<file path="config.mk">
export PLATFORM = asap7
export DESIGN_NAME = controller
export DESIGN_NICKNAME = d
export VERILOG_FILES = /design/src/rtl/cpu_pkg.sv /design/src/rtl/controller.sv
export SDC_FILE = /design/constraint.sdc
export NUM_CORES = 1
export LEC_CHECK = 0
export ABC_AREA = 1
export BUFFER_PORTS_ARGS = -buffer_cell BUFx2_ASAP7_75t_R
export CORE_AREA = 1 1 5.1 5.3
export CORNER = TC
export DETAILED_ROUTE_END_ITERATION = 16
export DIE_AREA = 0 0 6.1 6.3
export PLACE_DENSITY = 0.53
export SLEW_MARGIN = 10
export SYNTH_ARGS = -nofsm -noshare
export SYNTH_HDL_FRONTEND = slang
export SYNTH_SLANG_ARGS = --single-unit
</file>
<file path="constraint.sdc">
# times in ps, capacitances in fF
create_clock -name vclk -period 80
set_input_delay 4 -clock vclk [all_inputs]
set_output_delay 4 -clock vclk [all_outputs]
set_load 1 [all_outputs]
</file>
<file path="src/rtl/cpu_pkg.sv">
// Shared opcode constants, ALU-class helper and the packed control word for the teaching CPU.
// No logic of its own; consumed by the controller and anything decoding its control word.
// No flow control: types and constants only.
package cpu_pkg;

  localparam logic [2:0] OP_HLT = 3'd0;
  localparam logic [2:0] OP_SKZ = 3'd1;
  localparam logic [2:0] OP_ADD = 3'd2;
  localparam logic [2:0] OP_AND = 3'd3;
  localparam logic [2:0] OP_XOR = 3'd4;
  localparam logic [2:0] OP_LDA = 3'd5;
  localparam logic [2:0] OP_STO = 3'd6;
  localparam logic [2:0] OP_JMP = 3'd7;

  // Control word, MSB first in the order the datapath documentation lists the strobes.
  typedef struct packed {
    logic sel;
    logic rd;
    logic ld_ir;
    logic inc_pc;
    logic halt;
    logic ld_pc;
    logic data_e;
    logic ld_ac;
    logic wr;
  } ctrl_t;

  // Opcodes whose execute phases read memory and finish by loading the accumulator.
  function automatic logic is_aluop(input logic [2:0] op);
    return (op == OP_ADD) || (op == OP_AND) || (op == OP_XOR) || (op == OP_LDA);
  endfunction

endpackage

</file>
<file path="src/rtl/controller.sv">
// Instruction-cycle controller: decodes opcode, phase and zero into the nine datapath strobes.
// Latency: purely combinational, zero cycles; rst forces every strobe low immediately.
// Backpressure: none; the external phase counter owns sequencing and may wrap 7->0 freely.
module controller
  import cpu_pkg::*;
(
  input  logic       clk,
  input  logic       rst,
  input  logic [2:0] opcode,
  input  logic [2:0] phase,
  input  logic       zero,
  output logic       sel,
  output logic       rd,
  output logic       ld_ir,
  output logic       inc_pc,
  output logic       halt,
  output logic       ld_pc,
  output logic       data_e,
  output logic       ld_ac,
  output logic       wr
);

  ctrl_t ctrl;
  logic  aluop;

  assign aluop = is_aluop(opcode);

  // Per-phase decode; every strobe defaults low so unlisted (opcode, phase) pairs stay 0.
  always_comb begin
    ctrl = '0;
    if (!rst) begin
      case (phase)
        // Fetch: address memory with the PC, read it, then capture into the IR.
        3'd0: begin
          ctrl.sel = 1'b1;
        end
        3'd1: begin
          ctrl.sel = 1'b1;
          ctrl.rd  = 1'b1;
        end
        3'd2, 3'd3: begin
          ctrl.sel   = 1'b1;
          ctrl.rd    = 1'b1;
          ctrl.ld_ir = 1'b1;
        end
        // Step past the fetched instruction; HLT also stops the machine here.
        3'd4: begin
          ctrl.inc_pc = 1'b1;
          ctrl.halt   = (opcode == OP_HLT);
        end
        // ALU-class ops start reading their operand; everything else idles.
        3'd5: begin
          ctrl.rd = aluop;
        end
        // ALU ops keep reading; SKZ skips on zero; JMP loads PC; STO drives the accumulator.
        3'd6: begin
          ctrl.rd     = aluop;
          ctrl.inc_pc = (opcode == OP_SKZ) && zero;
          ctrl.ld_pc  = (opcode == OP_JMP);
          ctrl.data_e = (opcode == OP_STO);
        end
        // Commit: ALU ops load the accumulator, STO writes memory, JMP holds the PC load.
        // SKZ and HLT stay idle here regardless of zero.
        3'd7: begin
          ctrl.rd     = aluop;
          ctrl.ld_ac  = aluop;
          ctrl.data_e = (opcode == OP_STO);
          ctrl.wr     = (opcode == OP_STO);
          ctrl.ld_pc  = (opcode == OP_JMP);
        end
      endcase
    end
  end

  assign {sel, rd, ld_ir, inc_pc, halt, ld_pc, data_e, ld_ac, wr} = ctrl;

  // Memory and accumulator must never drive the data bus together, and memory is never
  // read and written at once.
  a_no_bus_fight: assert property (@(posedge clk) disable iff (rst) !(ctrl.rd && ctrl.data_e));
  a_no_rd_wr:     assert property (@(posedge clk) disable iff (rst) !(ctrl.rd && ctrl.wr));

endmodule

</file>
==> results of run 1 <==
[tightest hold or removal path, cell delays in order]
cell and delay [ps]:
BUFx12f 14, AOI21x1 9, BUFx3 17
[layout make-up]
cell class,instances,area (um2)
well taps,30,0.8748
repair buffers,20,3.076
fillers,93,9.215
inverters,3,0.2041
multi-input cells,23,3.033
[power by group through the flow]
stage          clock network [mW]  registers, mW  logic [mW]
4_1_cts                         0              0      0.0692
2_1_floorplan                   0              0      0.0239
5_1_grt                         0              0      0.0751
3_5_place_dp                    0              0      0.0441
6_report                        0              0      0.0724
3_3_place_gp                    0              0      0.0439
[per-stage QoR]
stage	util [%]	hold WS, ps
CTS	41.87	47.11
global placement	31.56	62.42
floorplan	-	13.75
global route	43.82	50.21
finish	43.82	47.43
detailed placement	31.56	62.47
[synth_stat cells]
cell type  instances  share of area [%]
XNOR2x2            1                5.4
NOR2x1             4                 12
NOR3x1             1                5.4
BUFx6f             1                5.0
NOR2x2             2                9.9
AND3x2             2                6.9
NAND3x1            3                 16
AND2x4             1                5.0
AND2x2             3                8.9
INVx1              3                4.5
OAI21x1            1                4.0
NAND2x1            2                5.9
OR3x1              1                3.0
AOI21x1            2                7.9
[logic make-up (layout without fill, tap and decap cells)]
| family | count (synthesis) | in the layout |
|---|---|---|
| buffers and inverters | 4 | 23 |
| AOI/OAI and AO/OA | 3 | 3 |
| xor gates and xnor gates | 1 | 1 |
| and+or+nand+nor | 19 | 19 |
[worst max-delay path by stage]
stage,start,endpoint,slack (ps),cells after the start
floorplan,phase[2],ld_pc,8,3
global placement,phase[2],ld_pc,-28,4
detailed placement,phase[2],ld_pc,-29,4
CTS,opcode[1],rd,-11,4
global route,opcode[1],rd,-15,4
finish,opcode[1],ld_ac,-11,4
[what timing repair did]
| action | in CTS | in global routing |
|---|---|---|
| endpoints found under the hold margin | 0 | 0 |
| hold buffers | 0 | 0 |
| pin swaps | 15 | 6 |
| setup buffers | 0 | 0 |
| setup endpoints to repair | 9 | 8 |
| resized for setup | 46 | 4 |
[routing by layer]
metal | up-vias | global-route usage (%) | part of all wire (%)
M7 | - | 0 | 0
M6 | 0 | 0 | 0
M5 | 0 | 0.7617 | 7.2
M4 | 7 | 1.261 | 12
M3 | 17 | 3.906 | 42
M2 | 131 | 6.002 | 38
M1 | 124 | - | -
==> results.sh, run 1 <==
export IMPL_min_to="rd"
export IMPL_seq_area_frac_synth_pct=0
export IMPL_power_switching_uw=27.46
export IMPL_place_port_buffers=17
export IMPL_dr_pass1_iters=2
export IMPL_synth_fa_ha_area_share_pct=0
export IMPL_die_area_um2=38.43
export IMPL_synth_comb_area_leader="simple AND/OR/NAND/NOR gates"
export IMPL_pin_count=18
export IMPL_seq_cells=0
export IMPL_wl_m2_um=26
export IMPL_setup_viol=8
export IMPL_syn_instance_count=27
export IMPL_worstHoldStart="phase[2]"
export IMPL_hp_class="input port to output pin"
export IMPL_post_route_period_util_pct=113.1
export IMPL_yosys_area_share_simple_pct=73.27
export IMPL_syn_cell_area_um2=2.945
export IMPL_synth_compound_area_share_pct=11.88
export IMPL_p_per_area_nw_per_um2=10080
export IMPL_hold_viol=0
export IMPL_critPathBufInv=2
export IMPL_min_path_cells=3
export IMPL_max_stage_delay_ps=38
export IMPL_fin_ws_ps=-10.51
export IMPL_hpwl_um=65.10
export IMPL_max_freq_ghz=11.05
export IMPL_placed_area_um2=5.176
export IMPL_drt_wl_total_um=69
export IMPL_clockBufferCount=0
export IMPL_path_max_fanout=4
export IMPL_place_congestion=0.4573
export IMPL_rsz0062_at_grt="true"
export IMPL_coreArea_um2=16.40
export IMPL_worst_setup_path_end_kind="output pin"
export IMPL_grt_max_degree=7
export IMPL_drtIter0Drc=1
export IMPL_avgRoutedWirePerCell_um=0.9079
export IMPL_layout_commonest_cell="BUFx3"
export IMPL_drive_above_1_share_pct=76.09
export IMPL_placementRows=15
export IMPL_gr_total_overflow=0
export IMPL_synth_area_per_cell_um2=0.1091
export IMPL_relSlewSlack_pct=92.74
export IMPL_crit_family="XOR/XNOR gates"
export IMPL_fin_nets=57
export IMPL_grt_total_usage_pct=2.402
export IMPL_critPathKind="input port to output pin"
export IMPL_place_inst=76
export IMPL_slew_viol_final=0
export IMPL_power_leakage_nw=7.542
export IMPL_p_comb_share_pct=100.0
export IMPL_die_w_um=6.100
export IMPL_netSwitchingFraction_pct=37.92
export IMPL_p_int_uw=44.96
export IMPL_initial_core_util_pct=17.96
export IMPL_layout_common_cells="BUFx3, BUFx12f, NOR2x1, AND2x4"
export IMPL_layoutNonFillerInstCount=76
export IMPL_dp_slack_ps=-28.79
export IMPL_required_ps=76
export IMPL_clkPwrFrac_pct=0
export IMPL_drc=0
export IMPL_final_seq_area_um2=0
export IMPL_antenna_cells=0
export IMPL_worstPathArrival_ps=87
export IMPL_fin_crit_ps=90.51
export IMPL_start_kind="input port"
export IMPL_seqPwrFrac_pct=0
export IMPL_wl_m3_um=29
export IMPL_yosysWarnings=1
export IMPL_synth_xor_area_share_pct=5.446
export IMPL_status="complete, but fails checks"
export IMPL_violations="negative setup slack"
export IMPL_wl_m4_um=8
export IMPL_grt_pass1_vias=315
export IMPL_maxCapViolCount=0
export IMPL_area_growth_synth_to_final_pct=144.1
export IMPL_ys_types=14
export IMPL_synth_nets=36
export IMPL_ant_nets=0
export IMPL_dieHeight_um=6.300
export IMPL_worst_pin_slew_ps=23.23
export IMPL_slowest_stage="XNOR2x2"
export IMPL_grt_first_pass_wirelength_um=128
export IMPL_design_area_um2=7.188
export IMPL_power_uw=72.43
export IMPL_setup_tns_ps=-45.03
export IMPL_peakVddDrop_uv=1824
export IMPL_viasPerCell=3.671
export IMPL_vias=279
export IMPL_path_cells="BUFx12f, XNOR2x2, NOR3x1, BUFx3"
No activity file was read; power rests on OpenSTA's default activity.
==> run 2, diff against run 1 <==
- SLEW_MARGIN: 10 -> default
- clock period: 80 -> 100 ps (I/O delays scaled with it)
==> run 2 against run 1 <==
Compared with the run above:
- the run now ends clean
- wire length is 4.3% lower
- die area unchanged
- cell count did not move
- sequential cell count is the same
- highest routed layer unchanged
==> results.sh, run 2 (same netlist as run 1, synthesis figures left out) <==
export IMPL_status="completed"
export IMPL_fin_nets=57
export IMPL_coreArea_um2=16.40
export IMPL_crit_cells=4
export IMPL_path_cells="BUFx4f, AND2x4, AND3x2, BUFx2"
export IMPL_startpoint="phase[2]"
export IMPL_place_congestion=0.4573
export IMPL_place_port_buffers=17
export IMPL_slowest_stage="AND3x2"
export IMPL_layout_common_cells="BUFx2, BUFx3, NOR2x1, BUFx4f"
export IMPL_die_area_um2=38.43
export IMPL_required_ps=95
export IMPL_vias=274
export IMPL_ant_nets=0
export IMPL_die_w_um=6.100
export IMPL_power_leakage_nw=4.477
export IMPL_wl_m2_um=23
export IMPL_peakVddDrop_uv=928.6
export IMPL_cts_setup_buffers=0
export IMPL_dr_pass1_iters=2
export IMPL_grt_pass1_vias=316
export IMPL_avgRoutedWirePerCell_um=0.8684
export IMPL_drive_above_1_share_pct=67.39
export IMPL_path_max_fanout=6
export IMPL_area_growth_synth_to_final_pct=86.15
export IMPL_layoutNonFillerInstCount=76
export IMPL_drt_wl_total_um=66
export IMPL_initial_core_util_pct=17.96
export IMPL_grt_total_usage_pct=2.248
export IMPL_seq_cells=0
export IMPL_place_inst=76
export IMPL_worstPathArrival_ps=92
export IMPL_critPathKind="input port to output pin"
export IMPL_wl_m4_um=11
export IMPL_rsz0062_at_grt="true"
export IMPL_worst_pin_slew_ps=33.14
export IMPL_grt_max_degree=7
export IMPL_max_freq_ghz=10.31
export IMPL_grt_first_pass_wirelength_um=118
export IMPL_cp_endpoint="ld_pc"
export IMPL_relSlewSlack_pct=89.64
export IMPL_crit_family="simple AND/OR/NAND/NOR gates"
export IMPL_pin_count=18
export IMPL_p_per_area_nw_per_um2=7034
export IMPL_hold_viol=0
export IMPL_hp_class="input port to output pin"
export IMPL_slew_viol_final=0
export IMPL_fin_util_pct=33.42
export IMPL_drc=0
export IMPL_gr_total_overflow=0
export IMPL_max_stage_delay_ps=27
export IMPL_worst_setup_path_end_kind="output pin"
export IMPL_drtIter0Drc=1
export IMPL_start_kind="input port"
export IMPL_antenna_cells=0
export IMPL_setup_viol=0
export IMPL_post_route_period_util_pct=97.03
export IMPL_postCtsHoldBufs=0
export IMPL_clockBufferCount=0
export IMPL_placementRows=15
export IMPL_final_seq_area_um2=0
export IMPL_dp_slack_ps=-10.74
export IMPL_critPathBufInv=2
export IMPL_maxCapViolCount=0
export IMPL_highest_layer="M5"
export IMPL_fin_crit_ps=97.03
export IMPL_layout_commonest_cell="BUFx2"
export IMPL_dieHeight_um=6.300
export IMPL_multi_input_area_um2=2.668
export IMPL_viasPerCell=3.605
export IMPL_hpwl_um=65.60
export IMPL_wl_m3_um=24
export IMPL_fin_ws_ps=2.966
export IMPL_n_fill_cell=106
run 2: cell count changes in the layout (fill, tap and decap cells not counted), moves of 2 or more:
cell	delta
AND2x4	-2
BUFx2	+9
AND2x2	+2
NAND2x1	+2
BUFx4f	+4
BUFx3	-5
BUFx12f	-7
NAND2x2	-2
run 2: layout make-up:
type | count | area share, %
inverters | 3 | 2.926
multi-input cells | 23 | 48.67
well taps | 30 | 15.96
repair buffers | 20 | 32.45
run 2: report_power, final:
part	internal (mW)	switching, mW	leakage (nW)
combinational	0.0198	0.0187	4.48
clock	0	0	0
sequential	0	0	0
total	0.0198	0.0187	4.48
run 2: worst min path at each step:
| stage | start | to | cells past startpoint | slack, ps |
|---|---|---|---|---|
| after floorplan | rst | sel | 1 | 16 |
| after global placement | phase[0] | rd | 4 | 64 |
| after detailed placement | phase[0] | rd | 4 | 65 |
| after CTS | phase[2] | rd | 3 | 57 |
| after global routing | phase[2] | rd | 3 | 58 |
| final | phase[2] | rd | 3 | 55 |
run 2: repair_timing:
item,4_1_cts,5_1_grt
gates resized for setup,11,3
cloned,0,0
endpoints found under the setup margin,8,7
pin swaps,2,3
run 2: worst min-delay path: cells and delay by family:
family,cells,cell delay [ps]
AOI/OAI and AO/OA,1,10
buffers and inverters,2,35
run 2: layer usage:
layer / vias to the layer above / GRT usage, %
M1: 125 / -
M6: 0 / 0
M2: 125 / 4.985
M5: 0 / 1.197
M4: 7 / 1.606
M3: 17 / 3.499
M7: - / 0
run 2: stage by stage:
stage                     total power, mW  hold WS, ps  TNS (ps)  cell area, um2
after global placement            0.03509        64.40    -47.78           5.176
after detailed placement          0.03528        64.51    -51.93           5.176
final                             0.03856        55.10         0           5.482
after floorplan                   0.01913        15.75         0           2.945
after global routing              0.04061        57.91  -0.07436           5.482
after CTS                         0.03840        56.90         0           5.395
==> run 3, diff against run 2 <==
==> constraint.sdc (replaced) <==
# times in ps, capacitances in fF
create_clock -name vclk -period 100
set_input_delay 20 -clock vclk [all_inputs]
set_output_delay 20 -clock vclk [all_outputs]
set_load 1 [all_outputs]
==> run 3 against run 2 <==
Compared with the run above:
- the run now ends with negative setup slack unresolved
- wire length up 11%
- non-clock buffer count fell by 2
- combinational power up 43%
- first-iteration DRC count decreased by 100%
- cell area grew 26%
- worst hold slack gained 24 ps
- global-route usage is essentially flat
- largest cell class is now buffers
- highest routed layer unchanged
==> results.sh, run 3 (same netlist as run 1, synthesis figures left out) <==
export IMPL_status="complete, but fails checks"
export IMPL_violations="negative setup slack"
export IMPL_pin_count=18
export IMPL_die_w_um=6.100
export IMPL_worst_setup_path_end_kind="output pin"
export IMPL_max_freq_ghz=8.040
export IMPL_grt_first_pass_wirelength_um=117
export IMPL_wl_m2_um=30
export IMPL_seq_cells=0
export IMPL_viasPerCell=3.676
export IMPL_power_uw=55.30
export IMPL_maxCapViolCount=0
export IMPL_drive_above_1_share_pct=72.73
export IMPL_antenna_cells=0
export IMPL_start_kind="input port"
export IMPL_seqPwrFrac_pct=0
export IMPL_place_congestion=0.4602
export IMPL_dieHeight_um=6.300
export IMPL_drtIter0Drc=0
export IMPL_worstPathArrival_ps=104
export IMPL_drt_wl_total_um=73
export IMPL_required_ps=80
export IMPL_dp_slack_ps=-39.62
export IMPL_avgRoutedWirePerCell_um=0.9865
export IMPL_hpwl_um=61.40
export IMPL_drc=0
export IMPL_initial_core_util_pct=17.96
export IMPL_vias=272
export IMPL_grt_pass1_vias=290
export IMPL_final_seq_area_um2=0
export IMPL_grt_max_degree=7
export IMPL_gr_total_overflow=0
export IMPL_wl_m3_um=27
export IMPL_fin_ws_ps=-24.38
export IMPL_grt_total_usage_pct=2.229
export IMPL_worst_pin_slew_ps=33.44
export IMPL_placementRows=15
export IMPL_dr_pass1_iters=1
export IMPL_area_growth_synth_to_final_pct=134.7
export IMPL_wl_m4_um=11
export IMPL_layout_commonest_cell="BUFx3"
export IMPL_fin_nets=55
export IMPL_netSwitchingFraction_pct=37.56
export IMPL_layout_common_cells="BUFx3, BUFx12f, NOR2x1, AND2x4, NAND3x1"
export IMPL_path_max_fanout=4
export IMPL_die_area_um2=38.43
export IMPL_place_port_buffers=17
export IMPL_fin_crit_ps=124.4
export IMPL_rsz0062_at_grt="true"
export IMPL_n_fill_cell=92
export IMPL_clkPwrFrac_pct=0
export IMPL_clockBufferCount=0
export IMPL_critPathKind="input port to output pin"
export IMPL_power_switching_uw=20.77
export IMPL_post_route_period_util_pct=124.4
export IMPL_setup_tns_ps=-146.6
export IMPL_p_per_area_nw_per_um2=8002
export IMPL_peakVddDrop_uv=1409
export IMPL_p_comb_share_pct=100.0
export IMPL_setup_viol=8
export IMPL_slew_viol_final=0
export IMPL_hold_viol=0
export IMPL_p_int_uw=34.52
export IMPL_relSlewSlack_pct=89.55
export IMPL_fin_util_pct=42.13
export IMPL_coreArea_um2=16.40
export IMPL_power_leakage_nw=7.318
export IMPL_hp_class="input port to output pin"
export IMPL_ant_nets=0
run 3: power by group through the flow:
stage | sequential [mW] | combinational, mW | clock [mW]
floorplan | 0 | 0.0204 | 0
global placement | 0 | 0.0334 | 0
detailed placement | 0 | 0.0334 | 0
CTS | 0 | 0.0555 | 0
global route | 0 | 0.0574 | 0
finish | 0 | 0.0553 | 0
run 3: worst max-delay path, stage by stage:
cell and delay, ps:
BUFx12f 13, XNOR2x2 38, NOR3x1 14, BUFx3 19
run 3: worst paths after layout:
check | startpoint | to | slack [ps] | cells after the start
max | opcode[1] | ld_ac | -24 | 4
min | phase[1] | inc_pc | 79 | 3
run 3: routing by layer:
| layer | part of all wire (%) | track usage (%) |
|---|---|---|
| M7 | 0 | 0 |
| M6 | 0 | 0 |
| M5 | 4.1 | 0.6529 |
| M4 | 15 | 1.491 |
| M3 | 37 | 3.824 |
| M2 | 41 | 5.086 |
run 3: what timing repair did:
action | 4_1_cts | 5_1_grt
hold buffers | 0 | 0
endpoints found under the setup margin | 9 | 9
pin swaps | 12 | 4
gates resized for setup | 49 | 2
endpoints found under the hold margin | 0 | 0
setup buffers | 0 | 0
run 3: layout make-up:
class	count	area, um2	share of cell area, %
Timing Repair Buffer	18	2.916	42.19
Inverter	3	0.2187	3.165
Tap cell	30	0.8748	12.66
Multi-Input combinational cell	23	2.901	41.98
run 3: stage by stage:
| step | instance area [um2] | hold WS, ps | cells |
|---|---|---|---|
| 4_1_cts | 6.882 | 78.76 | 74 |
| 5_1_grt | 6.911 | 80.46 | 74 |
| 6_report | 6.911 | 79.00 | 74 |
| 3_5_place_dp | 5.001 | 93.76 | 74 |
| 3_3_place_gp | 5.001 | 94.05 | 74 |
| 2_1_floorplan | 3.062 | 45.75 | 27 |
